===== config.mk =====
export PLATFORM = ihp-sg13g2
export DESIGN_NAME = alu_issue_stage
export DESIGN_NICKNAME = d
export VERILOG_FILES = /design/src/rtl/alu_issue_stage.sv
export SDC_FILE = /design/constraint.sdc
export NUM_CORES = 1
export LEC_CHECK = 0
export BUFFER_PORTS_ARGS = -buffer_cell sg13g2_buf_2
export CORE_MARGIN = 18
export CORE_UTILIZATION = 48
export DETAILED_ROUTE_END_ITERATION = 8
export GPL_ROUTABILITY_DRIVEN = 0
export GPL_TIMING_DRIVEN = 1
export HOLD_SLACK_MARGIN = 0.03
export PLACE_DENSITY = 0.79
export SYNTH_ARGS = -nofsm -noshare
export SYNTH_HDL_FRONTEND = slang
export SYNTH_SLANG_ARGS = --single-unit

===== constraint.sdc =====
create_clock -name clk -period 1.2 [get_ports clk]
set_input_delay 0 -clock clk [delete_from_list [all_inputs] [get_ports clk]]
set_output_delay 0 -clock clk [all_outputs]
set_load 0.05 [all_outputs]

===== src/rtl/alu_issue_stage.sv =====
// Execute front end: ID/EX register, EX/MEM and WB forwarding, load-use bubble and EX/MEM capture.
// Results land in EX/MEM one edge after entering ID/EX; stall freezes both registers.
module alu_issue_stage #(
  parameter int DW = 16,
  parameter int AW = 4
) (
  input  logic          clk,
  input  logic          rst,
  input  logic          id_valid,
  input  logic [3:0]    id_op,
  input  logic [DW-1:0] id_rs_val,
  input  logic [DW-1:0] id_rt_val,
  input  logic [DW-1:0] id_imm,
  input  logic          id_use_imm,
  input  logic          id_rs_used,
  input  logic          id_rt_used,
  input  logic [AW-1:0] id_rs_addr,
  input  logic [AW-1:0] id_rt_addr,
  input  logic [AW-1:0] id_rd_addr,
  input  logic          id_reg_write,
  input  logic          id_mem_read,
  input  logic          stall,
  input  logic          flush,
  input  logic          wb_reg_write,
  input  logic [AW-1:0] wb_rd_addr,
  input  logic [DW-1:0] wb_data,
  output logic [DW-1:0] alu_first,
  output logic [DW-1:0] alu_second,
  output logic [3:0]    alu_op,
  input  logic [DW-1:0] alu_result,
  input  logic          alu_zero,
  output logic          load_use_stall,
  output logic          exm_valid,
  output logic [DW-1:0] exm_result,
  output logic [DW-1:0] exm_store_data,
  output logic [AW-1:0] exm_rd_addr,
  output logic          exm_reg_write,
  output logic          exm_mem_read,
  output logic          exm_zero
);

  localparam logic [3:0] OP_NOP = 4'b1000;

  typedef struct packed {
    logic          valid;
    logic [3:0]    op;
    logic [DW-1:0] rs_val;
    logic [DW-1:0] rt_val;
    logic [DW-1:0] imm;
    logic          use_imm;
    logic          rs_used;
    logic          rt_used;
    logic [AW-1:0] rs_addr;
    logic [AW-1:0] rt_addr;
    logic [AW-1:0] rd_addr;
    logic          reg_write;
    logic          mem_read;
  } idex_t;

  typedef struct packed {
    logic          valid;
    logic [DW-1:0] result;
    logic [DW-1:0] store_data;
    logic [AW-1:0] rd_addr;
    logic          reg_write;
    logic          mem_read;
    logic          zero;
  } exm_t;

  idex_t idex_q, idex_d;
  exm_t  exm_q, exm_d;
  logic [DW-1:0] fwd_rs, fwd_rt;

  // A load's EX/MEM result is an address, not data, so it never forwards from EX/MEM.
  always_comb begin
    fwd_rs = idex_q.rs_val;
    if (idex_q.rs_used && exm_q.valid && exm_q.reg_write && !exm_q.mem_read &&
        exm_q.rd_addr == idex_q.rs_addr)
      fwd_rs = exm_q.result;
    else if (idex_q.rs_used && wb_reg_write && wb_rd_addr == idex_q.rs_addr)
      fwd_rs = wb_data;

    fwd_rt = idex_q.rt_val;
    if (idex_q.rt_used && exm_q.valid && exm_q.reg_write && !exm_q.mem_read &&
        exm_q.rd_addr == idex_q.rt_addr)
      fwd_rt = exm_q.result;
    else if (idex_q.rt_used && wb_reg_write && wb_rd_addr == idex_q.rt_addr)
      fwd_rt = wb_data;
  end

  assign alu_first  = fwd_rs;
  assign alu_second = idex_q.use_imm ? idex_q.imm : fwd_rt;
  assign alu_op     = idex_q.valid ? idex_q.op : OP_NOP;

  assign load_use_stall = id_valid && idex_q.valid && idex_q.mem_read && idex_q.reg_write &&
                          ((id_rs_used && id_rs_addr == idex_q.rd_addr) ||
                           (id_rt_used && id_rt_addr == idex_q.rd_addr));

  always_comb begin
    idex_d    = '0;
    idex_d.op = OP_NOP;
    if (stall) begin
      idex_d = idex_q;
    end else if (id_valid && !flush && !load_use_stall) begin
      idex_d.valid     = 1'b1;
      idex_d.op        = id_op;
      idex_d.rs_val    = id_rs_val;
      idex_d.rt_val    = id_rt_val;
      idex_d.imm       = id_imm;
      idex_d.use_imm   = id_use_imm;
      idex_d.rs_used   = id_rs_used;
      idex_d.rt_used   = id_rt_used;
      idex_d.rs_addr   = id_rs_addr;
      idex_d.rt_addr   = id_rt_addr;
      idex_d.rd_addr   = id_rd_addr;
      idex_d.reg_write = id_reg_write;
      idex_d.mem_read  = id_mem_read;
    end
  end

  always_comb begin
    exm_d = exm_q;
    if (!stall) begin
      exm_d.valid      = idex_q.valid;
      exm_d.result     = alu_result;
      exm_d.store_data = fwd_rt;
      exm_d.rd_addr    = idex_q.rd_addr;
      exm_d.reg_write  = idex_q.valid && idex_q.reg_write;
      exm_d.mem_read   = idex_q.valid && idex_q.mem_read;
      exm_d.zero       = alu_zero;
    end
  end

  always_ff @(posedge clk or negedge rst) begin
    if (!rst) begin
      idex_q    <= '0;
      idex_q.op <= OP_NOP;
      exm_q     <= '0;
    end else begin
      idex_q <= idex_d;
      exm_q  <= exm_d;
    end
  end

  assign exm_valid      = exm_q.valid;
  assign exm_result     = exm_q.result;
  assign exm_store_data = exm_q.store_data;
  assign exm_rd_addr    = exm_q.rd_addr;
  assign exm_reg_write  = exm_q.reg_write;
  assign exm_mem_read   = exm_q.mem_read;
  assign exm_zero       = exm_q.zero;

endmodule


==> metrics.log, run 1 <==
[metrics] result of the run: finished with violations
[metrics] violations in the final reports: max-fanout violations, negative setup slack
[metrics] proportion of netlist area held by the largest area contributor: 52.6%
[metrics] mapped cell area: 10200 um^2
[metrics] insertion delay to the later sink of the worst-skew pair: 300 ps
[metrics] worst path cell trace: xnor2_1 > nand3_1 > or2_2 > buf_8 > a221oi_1 > o21ai_1 > buf_4
[metrics] proportion of power drawn by combinational gates: 14.7%
[metrics] Switch Pwr: 0.00208 W
[metrics] largest area contributor in the synthesized netlist: sg13g2_dfrbpq_1
[metrics] routed length on Metal2: 17000 um
[metrics] count of buffer and inverter cells on the critical path: 2
[metrics] filler cell count in the final layout: 737
[metrics] pins over their fanout limit: 1
[metrics] Critical Path Sink Type: output pin
[metrics] All-Layer GR Usage: 12.7%
[metrics] total congestion overflow: 0
[metrics] tightest slew margin relative to the limit: 89.7%
[metrics] wire length of the first global-routing pass: 46900 um
[metrics] sequential group share of total power: 53.3%
[metrics] vias after detailed routing: 6336
[metrics] num ports: 189
[metrics] count of distinct cell types in the synthesized netlist: 27
[metrics] footprint of the multi-input gates: 4070 um^2
[metrics] Hold Slack: 79.4 ps
[metrics] area growth from synthesis to layout: 55.5%
[metrics] Clock transition at path regs: 30 ps
[metrics] Syn Nets: 720
[metrics] relative contribution of the clock network to total power: 32.0%
[metrics] H-tree depth: 4
[metrics] most common library cells after synthesis: sg13g2_o21ai_1 (138), sg13g2_dfrbpq_1 (110), sg13g2_nand2_1 (107)
[metrics] proportion of layout cells with a drive suffix above 1: 27.7%
[metrics] average size of a mapped cell: 16.8 um^2
[metrics] Switching Share: 20.5%
[metrics] Hold Violations, Final: 0
[metrics] worst-margin pin slew: 259 ps
[metrics] post-synthesis register bit count: 110
[metrics] Sinks on Clock Net: 110
[metrics] final layout net count: 1121
[metrics] Routed Antenna Nets: 0
[metrics] design internal power: 0.00803 W
[metrics] root buffer selected by CTS: sg13g2_buf_8
[metrics] crit path setup slack, layout: -414 ps
[metrics] hold crit path type: in2async
[metrics] WL Metal3: 12700 um
[metrics] number of optimization iterations in the first detailed-route pass: 5
[metrics] area of all sequential standard cells: 5420 um^2
[metrics] delay-heaviest family, CP: compound AO/OA/AOI/OAI gates
[metrics] setup repair after global routing missed its margin: true
[metrics] Setup-failing EPs final: 47
[metrics] sequential-to-total area share from yosys stat: 52.6%
[metrics] number of global-route vias before repair: 6061
[metrics] clock tree from TritonCTS: done
[metrics] maximum clock rate: 619 MHz
[metrics] pin count of the biggest net entering global routing: 17
[metrics] Port Buffer Count: 188
[metrics] Peak supply drop: 23.2 mV
[metrics] crit path launch type: flop
[metrics] leading cell types by total area after synthesis: sg13g2_dfrbpq_1 (53%), sg13g2_o21ai_1 (12%), sg13g2_mux2_1 (9.4%)
[metrics] detailed-route DRC error count: 0
[metrics] shortest period the worst path allows: 1610 ps
[metrics] routed wire length on Metal4: 2950 um
[metrics] WL per Instance: 32.0 um
[metrics] Antenna diodes: 0
[metrics] cts bufs inserted: 17
[metrics] via density per instance: 6.21
[metrics] total of max-cap violations: 0
[metrics] 1st-iter DRT viols: 549
[metrics] wire length reported by the detailed router: 32700 um
[metrics] num rows: 38
[metrics] Die Height: 182 um
[metrics] gate count of the mapped netlist: 608
[metrics] dominant cell by count in the synthesized netlist: sg13g2_o21ai_1
[metrics] slowest stage cell, crit path: sg13g2_a221oi_1
[metrics] Sum Neg Setup Slack: -13330 ps
[metrics] die width: 182 um
[metrics] prevailing post-synth register cell: sg13g2_dfrbpq_1
[metrics] Placeable Area: 20900 um^2
[metrics] power density over the cells: 635 nW/um^2
[metrics] longest individual stage delay on the worst path: 230 ps
[metrics] number of antenna violations at the first check in global routing: 0
[metrics] arrival time at the worst endpoint: 1610 ps
[metrics] number of pins exceeding their max-slew limit in the final report: 0
[metrics] critical path start-end classification: reg2out
[metrics] Required @ worst endpoint: 1200 ps
[metrics] post-route clock period utilization: 135%
[metrics] tap cell instance count: 0
[metrics] Leak Pwr: 493 nW
[metrics] maximum clock path buffer count: 2
[metrics] Starting Density: 49.0%
[metrics] HPWL reported at the end of detailed placement: 21700 um
[metrics] worst clock skew on the final layout: 8.19 ps
[metrics] warning count from the yosys run: 1
[metrics] die area: 33100 um^2
[metrics] CP Max Fanout: 8
## repair_timing
| action | in CTS | in global routing |
|---|---|---|
| setup buffers | 38 | 18 |
| hold buffers | 87 | 0 |
| endpoints found under the setup margin | 96 | 67 |
| hold endpoints to repair | 87 | 0 |
| pin swaps | 28 | 33 |
| resized for setup | 72 | 34 |
## flip-flops by register name (all words and copies together), names as in the netlist
register,count
exm_result,16
exm_reg_write,1
exm_rd_addr,4
exm_mem_read,1
exm_valid,1
exm_store_data,16
exm_zero,1
idex_q,70
## worst paths after layout
| check | depth (start not counted) | slack (ps) | startpoint | end |
|---|---|---|---|---|
| min reg2reg | 2 | 290 | idex_q[65] | idex_q[65] |
| min in group clk | 6 | 110 | flush | idex_q[69] |
| max reg2reg | 11 | -360 | idex_q[6] | exm_store_data[4] |
| min | 2 | 80 | rst | idex_q[11] |
| max in group asynchronous | 3 | 710 | rst | idex_q[34] |
| max | 7 | -410 | idex_q[6] | alu_second[5] |
## layer usage
layer / track usage [%] / part of all wire (%) / vias to the layer above
Metal1: - / - / 2936
Metal2: 34.8 / 52 / 2986
Metal3: 17.1 / 39 / 405
Metal4: 1.24 / 9.0 / 9
Metal5: 0 / 0.19 / -
## power by group through the flow
stage	clock, W	sequential (W)	combinational [W]
finish	0.00324	0.00539	0.00148
global route	0.00340	0.00540	0.00156
CTS	0.00323	0.00538	0.00139
detailed placement	0	0.00542	0.00112
global placement	0	0.00541	0.00109
floorplan	0	0.00555	0.000458
## cells by family (layout without fill, tap and decap cells)
logic type             Yosys count  count (layout)  synth area share [%]
flip-flops                     110             110                  52.6
AO/OA/AOI/OAI                  155             155                  14.6
buffers and inverters          120             533                  8.01
XOR/XNOR                        24              24                  3.40
multiplexers                    53              53                  9.39
AND/OR/NAND/NOR                146             146                  12.0
## per-stage QoR
step / setup WS, ps / instance area [um^2] / std cells / util, % / total power (W)
5_1_grt: -513 / 15900 / 1021 / 76.2 / 0.0104
3_5_place_dp: -72.8 / 12500 / 850 / 59.9 / 0.00654
4_1_cts: -320 / 15600 / 1006 / 74.4 / 0.0100
3_3_place_gp: 3.25 / 12500 / 850 / 59.9 / 0.00649
6_report: -414 / 15900 / 1021 / 76.2 / 0.0101
2_1_floorplan: -168 / 10300 / 608 / - / 0.00601
## cell type report
cell class	count	share of cell area (%)
Timing Repair Buffer	427	32.5
Sequential cell	110	34.0
Clock inverter	2	0.0684
Clock buffer	29	5.25
Inverter	75	2.56
Multi-Input combinational cell	378	25.6
## layout by cell type (no fill, tap or decap), types with 3 or more instances in the layout
cell	instances
sg13g2_xor2_1	17
sg13g2_nand2_1	107
sg13g2_mux2_1	50
sg13g2_o21ai_1	138
sg13g2_and4_1	13
sg13g2_mux2_2	3
sg13g2_dfrbpq_2	16
sg13g2_inv_1	77
sg13g2_dlygate4sd3_1	87
sg13g2_buf_1	113
sg13g2_buf_8	39
sg13g2_nor3_1	5
sg13g2_buf_16	21
sg13g2_buf_2	173
sg13g2_a221oi_1	16
sg13g2_and2_1	4
sg13g2_buf_4	23
sg13g2_dfrbpq_1	94
sg13g2_xnor2_1	7
Power figures use the tool's default switching activity.
==> run 2, diff against run 1 <==
--- a/config.mk
+++ b/config.mk
@@ -7,12 +7,12 @@
 export LEC_CHECK = 0
 export BUFFER_PORTS_ARGS = -buffer_cell sg13g2_buf_2
 export CORE_MARGIN = 18
-export CORE_UTILIZATION = 48
+export CORE_UTILIZATION = 57
 export DETAILED_ROUTE_END_ITERATION = 8
 export GPL_ROUTABILITY_DRIVEN = 0
 export GPL_TIMING_DRIVEN = 1
 export HOLD_SLACK_MARGIN = 0.03
-export PLACE_DENSITY = 0.79
+export PLACE_DENSITY = 0.88
 export SYNTH_ARGS = -nofsm -noshare
 export SYNTH_HDL_FRONTEND = slang
 export SYNTH_SLANG_ARGS = --single-unit
==> constraint.sdc (replaced) <==
create_clock -name clk -period 2.1 [get_ports clk]
set_input_delay 0 -clock clk [delete_from_list [all_inputs] [get_ports clk]]
set_output_delay 0 -clock clk [all_outputs]
set_load 0.05 [all_outputs]
==> run 2 against run 1 <==
The run ends with max-fanout violations unresolved. Register-to-register slack improved by 590 ps. Highest routed layer is now Metal4. Power fell by 52%. Via count is 5.7% lower.
==> metrics.log, run 2 (synthesis gave the netlist of run 1 again) <==
[metrics] post-route clock period utilization: 95.3%
[metrics] final layout net count: 1060 (-5.4%)
[metrics] 1st-iter DRT viols: 424 (-23%)
[metrics] result of the run: finished with violations
[metrics] Leak Pwr: 353 nW (-28%)
[metrics] most frequent cells in the layout: sg13g2_buf_2 (191), sg13g2_o21ai_1 (138), sg13g2_dfrbpq_1 (110), sg13g2_nand2_1 (107), sg13g2_dlygate4sd3_1 (96)
[metrics] total congestion overflow: 0 (unchanged)
[metrics] pin count of the biggest net entering global routing: 17 (unchanged)
[metrics] num ports: 189 (unchanged)
[metrics] Sinks on Clock Net: 110 (unchanged)
[metrics] H-tree depth: 4 (unchanged)
[metrics] power density over the cells: 347 nW/um^2 (-45%)
[metrics] number of pins exceeding their max-slew limit in the final report: 0 (unchanged)
[metrics] routed wire length on Metal4: 2680 um (-9.0%)
[metrics] area growth from synthesis to layout: 37.8%
[metrics] count of buffer and inverter cells on the critical path: 3 (+1)
[metrics] Starting Density: 58.0% (+9.0 points)
[metrics] Setup-failing EPs final: 0 (-100%)
[metrics] worst-margin pin slew: 257 ps (-1.28 ps)
[metrics] total of max-cap violations: 0 (unchanged)
[metrics] tightest slew margin relative to the limit: 89.7% (about the same)
[metrics] clock tree from TritonCTS: done
[metrics] longest individual stage delay on the worst path: 280 ps (+50 ps)
[metrics] num rows: 35 (-7.9%)
[metrics] critical path start-end classification: reg2out
[metrics] HPWL reported at the end of detailed placement: 20700 um (-4.8%)
[metrics] CP Max Fanout: 8 (unchanged)
[metrics] WL per Instance: 31.2 um (-2.4%)
[metrics] proportion of layout cells with a drive suffix above 1: 22.3% (-5.5 points)
[metrics] Hold Violations, Final: 0 (unchanged)
[metrics] slowest stage cell, crit path: sg13g2_a221oi_1
[metrics] crit path launch type: flop
[metrics] Antenna diodes: 0 (unchanged)
[metrics] most common cell after layout, fill and taps aside: sg13g2_buf_2
[metrics] setup repair after global routing missed its margin: true
[metrics] final core area utilization: 79.9% (+3.7 points)
[metrics] worst clock skew on the final layout: 10.1 ps (+1.88 ps)
[metrics] die width: 170 um (-6.6%)
[metrics] Required @ worst endpoint: 2100 ps (+900 ps)
[metrics] Clock transition at path regs: 40 ps (about the same)
[metrics] pins over their fanout limit: 1 (unchanged)
[metrics] routed length on Metal2: 15500 um (-8.7%)
[metrics] number of global-route vias before repair: 5865 (-3.2%)
[metrics] root buffer selected by CTS: sg13g2_buf_4
[metrics] delay-heaviest family, CP: buffers and inverters
[metrics] quantity of gates resized following cts: 0 (-100%)
[metrics] Port Buffer Count: 188 (unchanged)
[metrics] tap cell instance count: 0 (unchanged)
[metrics] maximum clock path buffer count: 2 (unchanged)
[metrics] insertion delay to the later sink of the worst-skew pair: 350 ps (+50 ps)
[metrics] crit path setup slack, layout: 97.8 ps (+512 ps)
[metrics] number of optimization iterations in the first detailed-route pass: 4 (-1)
[metrics] Largest register FFs: 70 (unchanged)
[metrics] worst path cell trace: xnor2_1 > nand3_1 > or2_1 > buf_1 > buf_1 > a221oi_1 > o21ai_1 > buf_2
[metrics] die area: 28900 um^2 (-13%)
[metrics] violations in the final reports: max-fanout violations
[metrics] via density per instance: 6.30 (+1.5%)
[metrics] number of antenna violations at the first check in global routing: 0 (unchanged)
[metrics] Routed Antenna Nets: 0 (unchanged)
[metrics] Peak supply drop: 3.91 mV (-83%)
[metrics] wire length reported by the detailed router: 29600 um (-9.4%)
[metrics] shortest period the worst path allows: 2000 ps
[metrics] hold crit path type: in2reg
[metrics] Placeable Area: 17700 um^2 (-15%)
[metrics] Die Height: 170 um (-6.6%)
[metrics] arrival time at the worst endpoint: 2000 ps (+390 ps)
[metrics] register ranked first by flip-flop count: idex_q
[metrics] Critical Path Sink Type: output pin
[metrics] WL Metal3: 11400 um (-10%)
[metrics] All-Layer GR Usage: 13.6% (+0.90 points)
[metrics] dominant cell type by count on the critical path: sg13g2_buf_1
[metrics] detailed-route DRC error count: 0 (unchanged)
[metrics] cts bufs inserted: 17 (unchanged)
[metrics] vias after detailed routing: 5973 (-5.7%)
[metrics] worst slack at placement: 475 ps (+548 ps)
[metrics] wire length of the first global-routing pass: 43700 um (-6.9%)
[metrics] maximum clock rate: 499 MHz
run 2: stage by stage:
step | cell area [um^2] | setup TNS, ps | hold slack, ps | power (W) | std cells
after CTS | 14000 | 0 | 37.2 | 0.00487 | 940
after detailed placement | 12100 | 0 | 144 | 0.00370 | 825
after floorplan | 10200 | 0 | 81.3 | 0.00343 | 608
final | 14100 | 0 | 16.2 | 0.00490 | 948
after global routing | 14100 | -657 | 38.2 | 0.00503 | 948
after global placement | 12100 | 0 | 142 | 0.00368 | 825
run 2: worst paths after layout:
check / from / end / slack (ps) / depth (start not counted)
setup / recovery: idex_q[6] / alu_second[6] / 100 / 8
hold / removal: wb_data[4] / exm_store_data[4] / 20 / 5
setup reg to reg: idex_q[3] / idex_q[54] / 230 / 8
hold reg to reg: idex_q[29] / idex_q[29] / 290 / 2
max in group asynchronous: rst / idex_q[23] / 1130 / 5
min in group asynchronous: rst / idex_q[34] / 250 / 2
run 2: worst reg2reg max path: cells and delay by family (launching register included):
family,cells,stage delay (ps)
buffers and inverters,3,830
AOI/OAI and AO/OA,3,470
DFF,1,220
xor gates and xnor gates,1,120
and+or+nand+nor,1,110
run 2: area by class of cell:
type | instances | area [um^2]
inverter | 75 | 408
clock buffer | 17 | 392
multi-input combinational | 378 | 4030
fill | 648 | 3540
sequential | 110 | 5390
timing repair buffer | 366 | 3880
clock inverter | 2 | 10.9
run 2: what timing repair did:
action                     4_1_cts  5_1_grt
setup endpoints to repair        0        9
hold buffers                    96        0
hold endpoints to repair        92        0
setup buffers                    0        8
run 2: per-layer routing:
layer / up-vias / track usage, % / part of all wire, %
Metal1: 2812 / - / -
Metal2: 2791 / 37.2 / 52
Metal3: 370 / 18.5 / 39
Metal4: 0 / 1.04 / 9.1
Metal5: - / 0 / 0
run 2: where the power goes:
part | total [W] | internal [W] | switching (W)
Clock | 0.00109 | 0.000579 | 0.000508
Combinational | 0.000742 | 0.000316 | 0.000426
Sequential | 0.00307 | 0.00299 | 0.0000848
Total | 0.00490 | 0.00388 | 0.00102
